**src/rtl/meteor_pkg.sv**
```systemverilog
// Shared meteor constants, per-slot state record and spawn column helper.
// The spawn column is folded so a 16-pixel sprite never starts past the right edge.
package meteor_pkg;

  localparam int N_SLOTS      = 4;
  localparam int SPAWN_PERIOD = 32;
  localparam int SPEED        = 2;
  localparam int SCREEN_W     = 640;
  localparam int SCREEN_H     = 480;
  localparam int SPR_SIZE     = 16;

  localparam logic [15:0] LFSR_SEED = 16'hACE1;

  typedef struct packed {
    logic       active;
    logic [9:0] x;
    logic [9:0] y;
    logic [1:0] sprite;
  } slot_t;

  function automatic logic [9:0] spawn_x(input logic [9:0] r);
    return (r >= 10'(SCREEN_W - SPR_SIZE)) ? r - 10'd512 : r;
  endfunction

endpackage

```
**src/rtl/lfsr16.sv**
```systemverilog
// 16-bit maximal-length Fibonacci LFSR (taps 16,14,13,11), steps every clock.
// Synchronous reset loads SEED; no enable, never stalls.
module lfsr16
  import meteor_pkg::*;
#(
  parameter logic [15:0] SEED = LFSR_SEED
) (
  input  logic        clk,
  input  logic        reset,
  output logic [15:0] state
);

  logic fb;

  assign fb = state[0] ^ state[2] ^ state[3] ^ state[5];

  always_ff @(posedge clk) begin
    if (reset) state <= SEED;
    else       state <= {fb, state[15:1]};
  end

endmodule

```
**src/rtl/meteor_ctrl.sv**
```systemverilog
// Meteor slot manager (spawn/fall/kill) plus 2-cycle pixel hit pipeline into an external sprite ROM.
// One pixel per cycle, no stalls; METEOR_COIN_EN enables sprite 3 (coin) and pix_coin.
module meteor_ctrl
  import meteor_pkg::*;
#(
  parameter int N_SLOTS      = meteor_pkg::N_SLOTS,
  parameter int SPAWN_PERIOD = meteor_pkg::SPAWN_PERIOD,
  parameter int SPEED        = meteor_pkg::SPEED
) (
  input  logic               clk,
  input  logic               reset,
  input  logic               frame_tick,
  input  logic               px_valid,
  input  logic [9:0]         px_x,
  input  logic [9:0]         px_y,
  input  logic               kill_valid,
  input  logic [1:0]         kill_slot,
  output logic [3:0]         rom_y,
  output logic [1:0]         rom_sprite,
  input  logic [15:0]        rom_bits,
  output logic               pix_on,
  output logic               pix_coin,
  output logic [1:0]         pix_slot,
  output logic [N_SLOTS-1:0] active
);

  localparam int            CW     = $clog2(SPAWN_PERIOD + 1);
  localparam logic [CW-1:0] RELOAD = CW'(SPAWN_PERIOD - 1);

  slot_t              slots     [N_SLOTS];
  slot_t              slots_nxt [N_SLOTS];
  logic [CW-1:0]      spawn_cnt;
  logic [CW-1:0]      spawn_cnt_nxt;
  logic               spawn_due;
  logic [N_SLOTS-1:0] spawn_sel;
  logic [1:0]         new_sprite;
  logic [15:0]        lfsr;
  logic               lfsr_unused;

  logic               hit;
  logic [1:0]         hit_slot;
  logic [3:0]         hit_dx;
  logic [3:0]         hit_dy;
  logic [1:0]         hit_spr;
  logic               hit_q;
  logic [3:0]         col_q;
  logic [1:0]         slot_q;
  logic               lit;

  lfsr16 u_lfsr (
    .clk   (clk),
    .reset (reset),
    .state (lfsr)
  );

  assign lfsr_unused = ^lfsr[15:12];

  always_comb begin
    new_sprite = lfsr[11:10];
`ifndef METEOR_COIN_EN
    if (new_sprite == 2'd3) new_sprite = 2'd0;
`endif
  end

  // Target is picked from the start-of-cycle mask, so a same-cycle kill or exit never redirects it.
  always_comb begin
    logic taken;
    taken     = 1'b0;
    spawn_sel = '0;
    for (int i = 0; i < N_SLOTS; i++) begin
      spawn_sel[i] = !slots[i].active && !taken;
      taken        = taken | !slots[i].active;
    end
  end

  assign spawn_due     = frame_tick && (spawn_cnt == '0);
  assign spawn_cnt_nxt = !frame_tick ? spawn_cnt :
                         spawn_due   ? RELOAD    : spawn_cnt - CW'(1);

  always_comb begin
    logic [10:0] ny;
    ny = '0;
    for (int i = 0; i < N_SLOTS; i++) begin
      slots_nxt[i] = slots[i];
      ny = {1'b0, slots[i].y} + 11'(SPEED);
      if (frame_tick && slots[i].active) begin
        slots_nxt[i].y = ny[9:0];
        if (ny >= 11'(SCREEN_H)) slots_nxt[i].active = 1'b0;
      end
      if (kill_valid && (kill_slot == 2'(i))) slots_nxt[i].active = 1'b0;
      if (spawn_due && spawn_sel[i])
        slots_nxt[i] = '{active: 1'b1, x: spawn_x(lfsr[9:0]), y: 10'd0, sprite: new_sprite};
    end
  end

  always_ff @(posedge clk) begin
    if (reset) begin
      for (int i = 0; i < N_SLOTS; i++) slots[i] <= '0;
      spawn_cnt <= RELOAD;
    end else begin
      for (int i = 0; i < N_SLOTS; i++) slots[i] <= slots_nxt[i];
      spawn_cnt <= spawn_cnt_nxt;
    end
  end

  always_comb begin
    for (int i = 0; i < N_SLOTS; i++) active[i] = slots[i].active;
  end

  // Scan high to low so the lowest matching index is the one left standing.
  always_comb begin
    logic [9:0] dx;
    logic [9:0] dy;
    dx       = '0;
    dy       = '0;
    hit      = 1'b0;
    hit_slot = '0;
    hit_dx   = '0;
    hit_dy   = '0;
    hit_spr  = '0;
    for (int i = N_SLOTS - 1; i >= 0; i--) begin
      dx = px_x - slots[i].x;
      dy = px_y - slots[i].y;
      if (px_valid && slots[i].active && (dx < 10'(SPR_SIZE)) && (dy < 10'(SPR_SIZE))) begin
        hit      = 1'b1;
        hit_slot = 2'(i);
        hit_dx   = dx[3:0];
        hit_dy   = dy[3:0];
        hit_spr  = slots[i].sprite;
      end
    end
  end

  always_ff @(posedge clk) begin
    if (reset) begin
      hit_q      <= 1'b0;
      col_q      <= '0;
      slot_q     <= '0;
      rom_y      <= '0;
      rom_sprite <= '0;
    end else begin
      hit_q      <= hit;
      col_q      <= hit_dx;
      slot_q     <= hit_slot;
      rom_y      <= hit_dy;
      rom_sprite <= hit_spr;
    end
  end

  assign lit = hit_q & rom_bits[4'd15 - col_q];

  always_ff @(posedge clk) begin
    if (reset) begin
      pix_on   <= 1'b0;
      pix_slot <= '0;
    end else begin
      pix_on   <= lit;
      pix_slot <= slot_q;
    end
  end

`ifdef METEOR_COIN_EN
  always_ff @(posedge clk) begin
    if (reset) pix_coin <= 1'b0;
    else       pix_coin <= lit & (rom_sprite == 2'd3);
  end
`else
  assign pix_coin = 1'b0;
`endif

endmodule

```
**config.mk**
```make
export PLATFORM = asap7
export DESIGN_NAME = meteor_ctrl
export DESIGN_NICKNAME = d
export VERILOG_FILES = /design/src/rtl/meteor_pkg.sv /design/src/rtl/lfsr16.sv /design/src/rtl/meteor_ctrl.sv
export SDC_FILE = /design/constraint.sdc
export NUM_CORES = 1
export LEC_CHECK = 0
export CAP_MARGIN = 5
export CELL_PAD_IN_SITES_DETAIL_PLACEMENT = 1
export CELL_PAD_IN_SITES_GLOBAL_PLACEMENT = 2
export CORE_UTILIZATION = 39
export CORNER = BC
export CTS_CLUSTER_SIZE = 14
export DETAILED_ROUTE_END_ITERATION = 7
export DONT_BUFFER_PORTS = 1
export PLACE_DENSITY = 0.83
export SETUP_SLACK_MARGIN = 15.0
export SYNTH_ARGS = -nofsm -noshare
export SYNTH_HDL_FRONTEND = slang
export SYNTH_SLANG_ARGS = --single-unit
```
**constraint.sdc**
```tcl
# times in ps, capacitances in fF
create_clock -name clk -period 380 [get_ports clk]
set_input_delay 57 -clock clk [delete_from_list [all_inputs] [get_ports clk]]
set_output_delay 57 -clock clk [all_outputs]
set_load 0.5 [all_outputs]
```
==> run_results.csv, run 1 <==
group,metric,value,unit
outcome,status,"finished with violations",
outcome,failed_checks,"negative setup slack",
setup_path,worst-path-stages,14,
layout,layout-drive-gt1-share,42.6,%
setup_path,timing.critical_path.fanout_max,8,
floorplan,top_level_ports,57,
timing,period_needed,382,ps
clocking,numClockSinks,126,
setup_path,startpoint_type,"flip-flop",
setup_path,cpLargestDelayFamily,"simple AND/OR/NAND/NOR gates",
setup_path,path_class,"flip-flop to flip-flop",
place,post-place-ws,-25.2,ps
floorplan,core-area,339,sq um
setup_path,crit_chain,"OA22x2, OR2x2, MAJx2, FAx1, XOR2x2, XNOR2x2, OR4x1, OR3x1, OR4x1, OR5x2, OA21x2, AO221x1, AND3x1, OA21x2",
clocking,cts-root-to-sink-buffers,2,
routing,remaining_drc_errors,0,
synth,synthDistinctLibCells,44,
global_route,grt_first_pass_wirelength,4.83,mm
routing,wl_m2,1.31,mm
setup_path,critPathRequiredTime,438,ps
floorplan,floorplan.initialDensity,39.6,%
synth,synth_fp_nets,1110,
timing,post_layout_worst_setup_margin,-1.77,ps
clocking,clk_tree_root_cell,"BUFx4_ASAP7_75t_R",
routing,firstDrtPassIters,4,
place,io_buffers,0,
routing,sum_of_m4_wire_segment_lengths_after_detailed_routing,245,um
setup_path,cp_data_arrival_time,439,ps
timing,timing.final.crit_share,100,%
place,placed_cells,1146,
floorplan,fp.dieH,20.5,um
flow_run,cap_viol_max_count,0,
min_path,hold_path_depth,2,
timing,worst_slew_pin_slew,171,ps
power_and_ir_drop,power-per-cell-area,9340,mW/mm^2
floorplan,dieWidth,20.5,um
routing,route.antenna.remaining_nets,0,
routing,avgRoutedWirePerCell,2.71,um
global_route,grt_remaining_overflow,0,
timing,clock_skew,5.45,ps
routing,routed-via-count,9399,
layout,layout.nets,1091,
routing,initialDrtViolationCount,210,
place,placed_area,135,sq um
synth,post_synthesis_sequential_area_ratio,27.4,%
timing,finalSetupViolations,4,
floorplan,fp.dieArea,422,sq um
timing,slew_headroom,46.7,%
routing,totalWireLength,3.20,mm
setup_path,worst_setup_path_end_kind,"flip-flop",
place,place_congestion,0.615,
clocking,cts.htree.levels,4,
floorplan,placement_rows,68,
routing,route.m3.wl,1.56,mm
timing,finalHoldViolations,0,
setup_path,cp.buffers_inverters,0,
synth,ys_ff_latch,126,
global_route,grt_use_total,9.08,%
synth,synth_cells,1054,
layout,num_antenna_cells,0,
timing,slew_viol_final,0,
routing,post_drt_via_cell_ratio,7.94,
power_and_ir_drop,worst_ir_drop_vdd,3.95,mV
clocking,cts-buffers-inserted,17,
clocking,cts_tree,"done",
synth,ys_warn_count,1,
place,detailed_placement_wirelength_estimate,2.40,mm
setup_path,critical_path.max_stage_delay,46,ps
synth,netlist_area,134,sq um
setup_path,r2r_cells,14,
synth,postSynthAreaPerCell,0.127,sq um
clocking,worst_setup_hold_path_clk_slew,12,ps
timing,setup_repair_after_global_routing_missed_its_margin,"true",
global_route,grt_max_degree,30,
layout,fin_cells,1184,
power_and_ir_drop,leakage,102,nW
layout,postLayoutCellArea,143,sq um
layout,area_growth_syn_to_layout,6.53,%
clocking,worst_skew_pair.late_latency,65,ps
setup_path,crit_path_top_delay_cell,"OR5x2_ASAP7_75t_R",
timing,achievable-frequency,2620,MHz
min_path,tightest_hold_check_type,"primary input to flip-flop",
synth,most_used_dff_post_synth,"DFFHQNx1_ASAP7_75t_R",
global_route,first_global_vias,8737,
synth,synth_async_sr_flop_share,0,%
## routing by layer
metal	share of wire, %	global-route usage [%]	vias to the layer above
M7	0	0	-
M6	0	0	0
M5	2.7	2.26	0
M4	7.6	2.44	60
M3	49	18.3	433
M2	41	21.0	5315
M1	-	-	3591
## through the flow
stage | power [mW] | setup TNS (ps) | utilization, % | hold WS [ps]
after floorplan | 0.651 | -121 | - | 30.4
after global placement | 0.637 | -148 | 39.8 | 31.4
after detailed placement | 0.638 | -189 | 39.8 | 31.1
after CTS | 1.34 | -0.360 | 42.1 | 0.384
after global routing | 1.36 | -42.4 | 42.1 | 0.408
final | 1.34 | -3.24 | 42.1 | 3.62
## state kept, by name (all words and copies together) (netlist names)
signal / cells
col_q: 4
spawn_cnt: 6
rom_y: 4
rom_sprite: 2
u_lfsr.state: 16
slot_q: 2
slots: 88
hit_q: 1
pix_slot: 2
pix_on: 1
## cells in the mapped netlist (4+ instances only)
cell type | count | share of area (%)
AO22x1_ASAP7_75t_R | 10 | 0.98
AOI211x1_ASAP7_75t_R | 9 | 1.2
OR3x1_ASAP7_75t_R | 45 | 2.9
NOR2x1_ASAP7_75t_R | 29 | 1.9
XNOR2x2_ASAP7_75t_R | 60 | 7.2
AO32x1_ASAP7_75t_R | 4 | 0.35
OR4x1_ASAP7_75t_R | 10 | 0.76
AND2x2_ASAP7_75t_R | 54 | 3.5
AOI22x1_ASAP7_75t_R | 10 | 1.1
OAI21x1_ASAP7_75t_R | 20 | 1.7
INVx1_ASAP7_75t_R | 80 | 2.6
DFFHQNx1_ASAP7_75t_R | 126 | 27
AO21x1_ASAP7_75t_R | 48 | 3.1
XOR2x2_ASAP7_75t_R | 48 | 5.7
XNOR2x1_ASAP7_75t_R | 4 | 0.52
FAx1_ASAP7_75t_R | 13 | 2.0
NAND2x1_ASAP7_75t_R | 80 | 5.2
OA21x2_ASAP7_75t_R | 35 | 2.7
OA211x2_ASAP7_75t_R | 73 | 6.3
BUFx2_ASAP7_75t_R | 58 | 3.2
BUFx6f_ASAP7_75t_R | 5 | 0.54
OA22x2_ASAP7_75t_R | 11 | 1.2
AO221x1_ASAP7_75t_R | 21 | 2.3
OR2x2_ASAP7_75t_R | 58 | 3.8
BUFx3_ASAP7_75t_R | 7 | 0.46
MAJx2_ASAP7_75t_R | 27 | 2.6
AOI21x1_ASAP7_75t_R | 13 | 1.1
OR5x1_ASAP7_75t_R | 7 | 0.61
AND3x1_ASAP7_75t_R | 60 | 3.9
AND4x1_ASAP7_75t_R | 9 | 0.68
## cells in the final DEF, fill, tap and decap left out, types with 27 or more instances in the layout
cell type             count
DFFHQNx1_ASAP7_75t_R    126
NAND2x1_ASAP7_75t_R      80
INVx1_ASAP7_75t_R        79
OA211x2_ASAP7_75t_R      73
AND3x1_ASAP7_75t_R       60
XNOR2x2_ASAP7_75t_R      60
OR2x2_ASAP7_75t_R        58
AND2x2_ASAP7_75t_R       54
AO21x1_ASAP7_75t_R       48
XOR2x2_ASAP7_75t_R       48
OR3x1_ASAP7_75t_R        45
OA21x2_ASAP7_75t_R       35
NOR2x1_ASAP7_75t_R       29
BUFx3_ASAP7_75t_R        28
MAJx2_ASAP7_75t_R        27
## area by class of cell
class / count / area, sq um
sequential: 126 / 36.7
clock inverter: 8 / 1.47
inverter: 81 / 3.57
tie: 1 / 0.0437
fill: 2038 / 196
clock buffer: 24 / 5.82
multi-input combinational: 774 / 88.2
timing repair buffer: 34 / 3.11
tap: 136 / 3.97
## final timing paths
check	from	slack, ps	to
worst max-delay path	slots[0][50]	-2	rom_y[1]
worst min-delay path	frame_tick	4	spawn_cnt[0]
worst max register to register	slots[0][50]	-2	rom_y[1]
worst min register to register	u_lfsr.state[13]	29	u_lfsr.state[12]
## report_power, final
group | switching [mW] | total, mW | internal [mW]
clock | 0.252 | 0.711 | 0.458
sequential | 0.00483 | 0.510 | 0.506
combinational | 0.0501 | 0.114 | 0.0642
total | 0.307 | 1.34 | 1.03
## timing repair
action,4_1_cts,5_1_grt
endpoints found under the hold margin,15,0
endpoints found under the setup margin,11,11
resized for setup,2,1
setup buffers,1,2
hold buffers,3,0
pin swaps,5,4
## kinds of logic (layout without fill, tap and decap cells)
| kind of cell | Yosys count | after routing | synth area share, % |
|---|---|---|---|
| compound gates | 263 | 263 | 23.4 |
| xor+xnor | 112 | 112 | 13.4 |
| fa+ha+maj | 40 | 40 | 4.62 |
| buf+inv | 153 | 147 | 6.98 |
| flops | 126 | 126 | 27.4 |
| other cells | 1 | 1 | 0.0326 |
| simple gates | 359 | 359 | 24.2 |
No activity file was read; power rests on OpenSTA's default activity.
==> run 2: changes to the inputs <==
--- a/config.mk
+++ b/config.mk
@@ -17,4 +17,6 @@
 export SETUP_SLACK_MARGIN = 15.0
 export SYNTH_ARGS = -nofsm -noshare
 export SYNTH_HDL_FRONTEND = slang
+export SYNTH_HIERARCHICAL = 1
+export SYNTH_MINIMUM_KEEP_SIZE = 0
 export SYNTH_SLANG_ARGS = --single-unit
==> run_results.csv, run 2 <==
group,metric,value,unit
setup_path,worst_setup_path_end_kind,"flip-flop",
layout,postLayoutCellArea,138,sq um
setup_path,crit_path_top_delay_cell,"DFFHQNx1_ASAP7_75t_R",
layout,largest_register,"slots",
global_route,grt_remaining_overflow,0,
place,placed_area,130,sq um
clocking,worst_setup_hold_path_clk_slew,11,ps
routing,post_drt_via_cell_ratio,7.77,
routing,totalWireLength,2.92,mm
timing,slew_viol_final,0,
layout,final.fill_count,1997,
routing,initialDrtViolationCount,167,
layout,layout.nets,1066,
floorplan,top_level_ports,57,
timing,clock_skew,7.33,ps
setup_path,critical_path.max_stage_delay,37,ps
power_and_ir_drop,p_switching,0.276,mW
power_and_ir_drop,switching_share,22.0,%
min_path,hold_path_depth,2,
layout,layout_commonest_cell,"DFFHQNx1_ASAP7_75t_R",
global_route,first_global_vias,8163,
setup_path,cp_data_arrival_time,431,ps
floorplan,fp.dieH,20.1,um
clocking,worst_skew_pair.late_latency,66,ps
power_and_ir_drop,sequentialPowerShare,40.7,%
global_route,grt_use_total,8.65,%
clocking,numClockSinks,126,
power_and_ir_drop,power-per-cell-area,9100,mW/mm^2
setup_path,startpoint_type,"flip-flop",
power_and_ir_drop,internal_power,0.977,mW
routing,routed-via-count,8910,
setup_path,cpMostUsedCell,"FAx1_ASAP7_75t_R",
power_and_ir_drop,clock_power_share,50.7,%
timing,finalHoldWorstSlack,5.62,ps
setup_path,crit_chain,"OR2x2, FAx1, FAx1, FAx1, INVx1, MAJx2, MAJx2, XNOR2x2, AND5x1, AND4x1, AND5x2, BUFx6f, NAND2x1, OA211x2, AO21x2",
setup_path,timing.critical_path.fanout_max,5,
synth,postSynthAreaPerCell,0.127,sq um
global_route,grt_max_degree,59,
clocking,cts.htree.levels,4,
floorplan,fp.dieArea,406,sq um
power_and_ir_drop,worst_ir_drop_vdd,3.83,mV
place,detailed_placement_wirelength_estimate,2.12,mm
clocking,cts-buffers-inserted,17,
timing,setup_repair_after_global_routing_missed_its_margin,"true",
timing,finalHoldViolations,0,
setup_path,r2r_cells,15,
routing,remaining_drc_errors,0,
layout,top_regs,"slots (88), u_lfsr/state (16), spawn_cnt (6)",
layout,layout_common_cells,"DFFHQNx1_ASAP7_75t_R, NAND2x1_ASAP7_75t_R, INVx1_ASAP7_75t_R",
setup_path,path_class,"flip-flop to flip-flop",
layout,largest_register_ff_count,88,
global_route,grt_first_pass_wirelength,4.44,mm
timing,period_needed,374,ps
layout,area_growth_syn_to_layout,7.25,%
layout,layout-drive-gt1-share,40.2,%
timing,achievable-frequency,2670,MHz
clocking,clk_tree_root_cell,"BUFx4_ASAP7_75t_R",
outcome,status,"finished clean",
min_path,timing.hold.worst.start,"frame_tick",
routing,firstDrtPassIters,3,
timing,slew_headroom,40.0,%
place,io_buffers,0,
floorplan,dieWidth,20.1,um
routing,avgRoutedWirePerCell,2.54,um
synth,synth_cells,1009,
timing,finalSetupViolations,0,
setup_path,worstReg2RegStart,"slots[1][3]",
setup_path,critPathRequiredTime,436,ps
min_path,tightest_hold_check_type,"primary input to flip-flop",
synth,synth_fp_nets,1071,
place,place_congestion,0.569,
power_and_ir_drop,leakage,97.8,nW
timing,timing.final.crit_share,98.5,%
floorplan,floorplan.initialDensity,39.8,%
routing,route.antenna.remaining_nets,0,
clocking,cts_tree,"done",
min_path,hold_end,"slots[2][22]",
floorplan,core-area,322,sq um
floorplan,placement_rows,66,
clocking,cts-root-to-sink-buffers,2,
synth,ys_warn_count,33,
synth,netlist_area,128,sq um
setup_path,rr_endpoint,"col_q[2]",
layout,num_antenna_cells,0,
power_and_ir_drop,share_comb_of_total_power,8.7,%
setup_path,regToRegSetupSlack,6,ps
timing,worst_slew_pin_slew,192,ps
flow_run,cap_viol_max_count,0,
## run 2: worst max path at each step
stage                       from        to
CTS                  slots[1][3]  col_q[3]
global route        slots[0][12]  col_q[2]
floorplan                px_x[0]  col_q[2]
detailed placement       px_x[0]  rom_y[2]
global placement         px_x[0]  rom_y[2]
finish               slots[1][3]  col_q[2]
## run 2: critical path: cells and delay by family (launching register included)
kind	cells	cell delay, ps
compound gates	2	43
flops	1	37
buf+inv	2	30
fa+ha+maj	5	126
simple gates	5	107
xor+xnor	1	21
## run 2: metal layers
metal | global-route usage (%) | up-vias | wire length [um]
M1 | - | 3410 | -
M2 | 20.4 | 5116 | 1240
M3 | 17.0 | 330 | 1420
M4 | 2.68 | 54 | 194
M5 | 2.00 | 0 | 65
M6 | 0 | 0 | 0
M7 | 0 | - | 0
## run 2: area by class of cell
class,count,area (sq um),share of cell area (%)
tie,1,0.0437,0.0317
clock inverter,5,0.423,0.307
inverter,86,3.83,2.78
tap,132,3.85,2.79
timing repair buffer,44,4.13,3.00
multi-input combinational,728,83.3,60.5
sequential,126,36.7,26.7
clock buffer,25,5.45,3.96
## run 2: power groups by stage
stage	clock network (mW)	registers, mW	logic, mW
2_1_floorplan	0	0.525	0.116
3_3_place_gp	0	0.525	0.104
3_5_place_dp	0	0.525	0.104
4_1_cts	0.642	0.510	0.107
5_1_grt	0.660	0.510	0.113
6_report	0.635	0.510	0.109
## run 2: metrics by stage
stage / cells / utilization [%] / worst slack (ps) / TNS (ps) / power (mW)
6_report: 1147 / 42.7 / 5.55 / 0 / 1.25
3_5_place_dp: 1104 / 40.4 / -18.0 / -178 / 0.629
3_3_place_gp: 1104 / 40.4 / -13.9 / -137 / 0.629
4_1_cts: 1144 / 42.6 / 8.06 / 0 / 1.26
2_1_floorplan: 1009 / - / -25.3 / -111 / 0.641
5_1_grt: 1147 / 42.7 / -3.17 / -10.1 / 1.28
## run 2: repair_timing
action | 4_1_cts | 5_1_grt
resized for setup | 1 | 6
hold buffers | 4 | 1
pin swaps | 20 | 5
setup endpoints to repair | 13 | 13
endpoints found under the hold margin | 25 | 1
cloned | 0 | 1
setup buffers | 6 | 1
==> run 3: changes to the inputs <==
--- a/config.mk
+++ b/config.mk
@@ -10,6 +10,7 @@
 export CELL_PAD_IN_SITES_GLOBAL_PLACEMENT = 2
 export CORE_UTILIZATION = 39
 export CORNER = BC
+export CTS_BUF_LIST = BUFx4_ASAP7_75t_R BUFx8_ASAP7_75t_R BUFx16f_ASAP7_75t_R
 export CTS_CLUSTER_SIZE = 14
 export DETAILED_ROUTE_END_ITERATION = 7
 export DONT_BUFFER_PORTS = 1
==> run_results.csv, run 3 (same netlist as run 2, synthesis figures left out) <==
group,metric,value,unit
layout,layout.nets,1076,
routing,firstDrtPassIters,4,
place,io_buffers,0,
timing,clock_skew,11.3,ps
timing,worst_slew_pin_slew,188,ps
clocking,cts_tree,"done",
power_and_ir_drop,leakage,99.5,nW
clocking,numClockSinks,126,
timing,setup_repair_after_global_routing_missed_its_margin,"true",
floorplan,placement_rows,66,
timing,finalSetupViolations,0,
place,detailed_placement_wirelength_estimate,2.12,mm
setup_path,crit_chain,"NOR2x2, FAx1, INVx1, FAx1, INVx1, FAx1, FAx1, INVx1, MAJx2, MAJx2, MAJx2, MAJx2, XNOR2x2, AND5x2, NOR2x2, OA211x2, AO21x2",
timing,timing.final.crit_share,98.8,%
routing,route.antenna.remaining_nets,0,
outcome,status,"finished clean",
clocking,worst_skew_pair.late_latency,83,ps
floorplan,core-area,322,sq um
layout,num_antenna_cells,0,
timing,finalHoldViolations,0,
clocking,clk_tree_root_cell,"BUFx4_ASAP7_75t_R",
place,placed_cells,1104,
routing,totalWireLength,2.89,mm
floorplan,fp.dieH,20.1,um
layout,area_growth_syn_to_layout,8.71,%
setup_path,cpLargestDelayFamily,"adder cells",
clocking,worst_setup_hold_path_clk_slew,11,ps
routing,post_drt_via_cell_ratio,7.78,
setup_path,critPathRequiredTime,451,ps
clocking,cts-buffers-inserted,17,
global_route,grt_remaining_overflow,0,
floorplan,top_level_ports,57,
routing,remaining_drc_errors,0,
timing,achievable-frequency,2660,MHz
layout,final_core_util,43.3,%
global_route,first_global_vias,8178,
routing,avgRoutedWirePerCell,2.50,um
setup_path,crit_path_top_delay_cell,"DFFHQNx1_ASAP7_75t_R",
routing,routed-via-count,8998,
power_and_ir_drop,worst_ir_drop_vdd,5.28,mV
layout,fin_cells,1157,
place,post-place-ws,-18.0,ps
layout,largest_register_ff_count,88,
timing,slew_headroom,41.3,%
floorplan,fp.dieArea,406,sq um
global_route,grt_first_pass_wirelength,4.45,mm
clocking,cts-root-to-sink-buffers,2,
layout,layout_common_cells,"DFFHQNx1_ASAP7_75t_R, NAND2x1_ASAP7_75t_R, INVx1_ASAP7_75t_R",
setup_path,path_class,"flip-flop to flip-flop",
layout,top_regs,"slots (88), u_lfsr/state (16), spawn_cnt (6)",
global_route,grt_use_total,8.68,%
timing,slew_viol_final,0,
setup_path,timing.critical_path.fanout_max,3,
setup_path,cp_data_arrival_time,447,ps
floorplan,floorplan.initialDensity,39.8,%
layout,largest_register,"slots",
setup_path,cp.buffers_inverters,3,
global_route,grt_max_degree,59,
flow_run,cap_viol_max_count,0,
power_and_ir_drop,power-per-cell-area,10000,mW/mm^2
setup_path,worst_setup_path_end_kind,"flip-flop",
clocking,cts.htree.levels,4,
setup_path,startpoint_type,"flip-flop",
min_path,tightest_hold_check_type,"primary input to flip-flop",
timing,sum_neg_setup_slack,0,ps
layout,layout_commonest_cell,"DFFHQNx1_ASAP7_75t_R",
timing,finalHoldWorstSlack,2.97,ps
setup_path,critical_path.max_stage_delay,44,ps
layout,layout-drive-gt1-share,40.7,%
place,place_congestion,0.569,
timing,post_layout_worst_setup_margin,4.51,ps
timing,period_needed,375,ps
routing,initialDrtViolationCount,172,
floorplan,dieWidth,20.1,um
-- run 3: cell types whose count changed in the layout (fill, tap and decap cells not counted), sizes merged --
cell  before  now
BUF       69   78
INV       91   93
AND5      11   10
-- run 3: where the power goes --
group	leakage, nW	total, mW	switching [mW]	internal, mW
combinational	72.1	0.111	0.0509	0.0602
clock	7.03	0.778	0.255	0.523
sequential	20.4	0.510	0.00405	0.506
-- run 3: final timing paths --
kind | start | end | slack, ps | depth (start not counted)
worst max-delay path | slots[0][12] | col_q[2] | 5 | 17
worst min-delay path | kill_valid | slots[2][22] | 3 | 3
worst max register to register | slots[0][12] | col_q[2] | 5 | 17
worst min register to register | u_lfsr/state[12] | u_lfsr/state[11] | 31 | 1
-- run 3: worst reg2reg max path, stage delays in order (launching register included) --
cell and delay [ps]:
DFFHQNx1_ASAP7_75t_R 44, NOR2x2_ASAP7_75t_R 11, FAx1_ASAP7_75t_R 14, INVx1_ASAP7_75t_R 12, FAx1_ASAP7_75t_R 14, INVx1_ASAP7_75t_R 12, FAx1_ASAP7_75t_R 22, FAx1_ASAP7_75t_R 23
INVx1_ASAP7_75t_R 14, MAJx2_ASAP7_75t_R 23, MAJx2_ASAP7_75t_R 22, MAJx2_ASAP7_75t_R 21, MAJx2_ASAP7_75t_R 20, XNOR2x2_ASAP7_75t_R 21, AND5x2_ASAP7_75t_R 33, NOR2x2_ASAP7_75t_R 13
OA211x2_ASAP7_75t_R 28, AO21x2_ASAP7_75t_R 18
-- run 3: metrics by stage --
| step | cell area, sq um | total power [mW] |
|---|---|---|
| after detailed placement | 130 | 0.629 |
| after global placement | 130 | 0.629 |
| after global routing | 140 | 1.43 |
| final | 140 | 1.40 |
| after floorplan | 129 | 0.641 |
| after CTS | 139 | 1.40 |
-- run 3: layout make-up --
type	instances	area [sq um]
Fill cell	2010	183
Multi-Input combinational cell	727	83.0
Sequential cell	126	36.7
Clock buffer	23	6.65
Timing Repair Buffer	55	4.93
Tap cell	132	3.85
Inverter	86	3.83
Clock inverter	7	0.539
Tie cell	1	0.0437
-- run 3: routing by layer --
metal | global-route usage, % | up-vias | wire length [um]
M6 | 0 | 0 | 0
M1 | - | 3426 | -
M4 | 2.79 | 56 | 202
M7 | 0 | - | 0
M2 | 20.7 | 5149 | 1240
M3 | 16.9 | 367 | 1390
M5 | 1.81 | 0 | 64
-- run 3: timing repair --
item,4_1_cts,5_1_grt
hold buffers,13,3
resized for setup,1,5
cloned,0,0
endpoints found under the hold margin,33,8
pin swaps,20,4
endpoints found under the setup margin,13,13
setup buffers,7,0
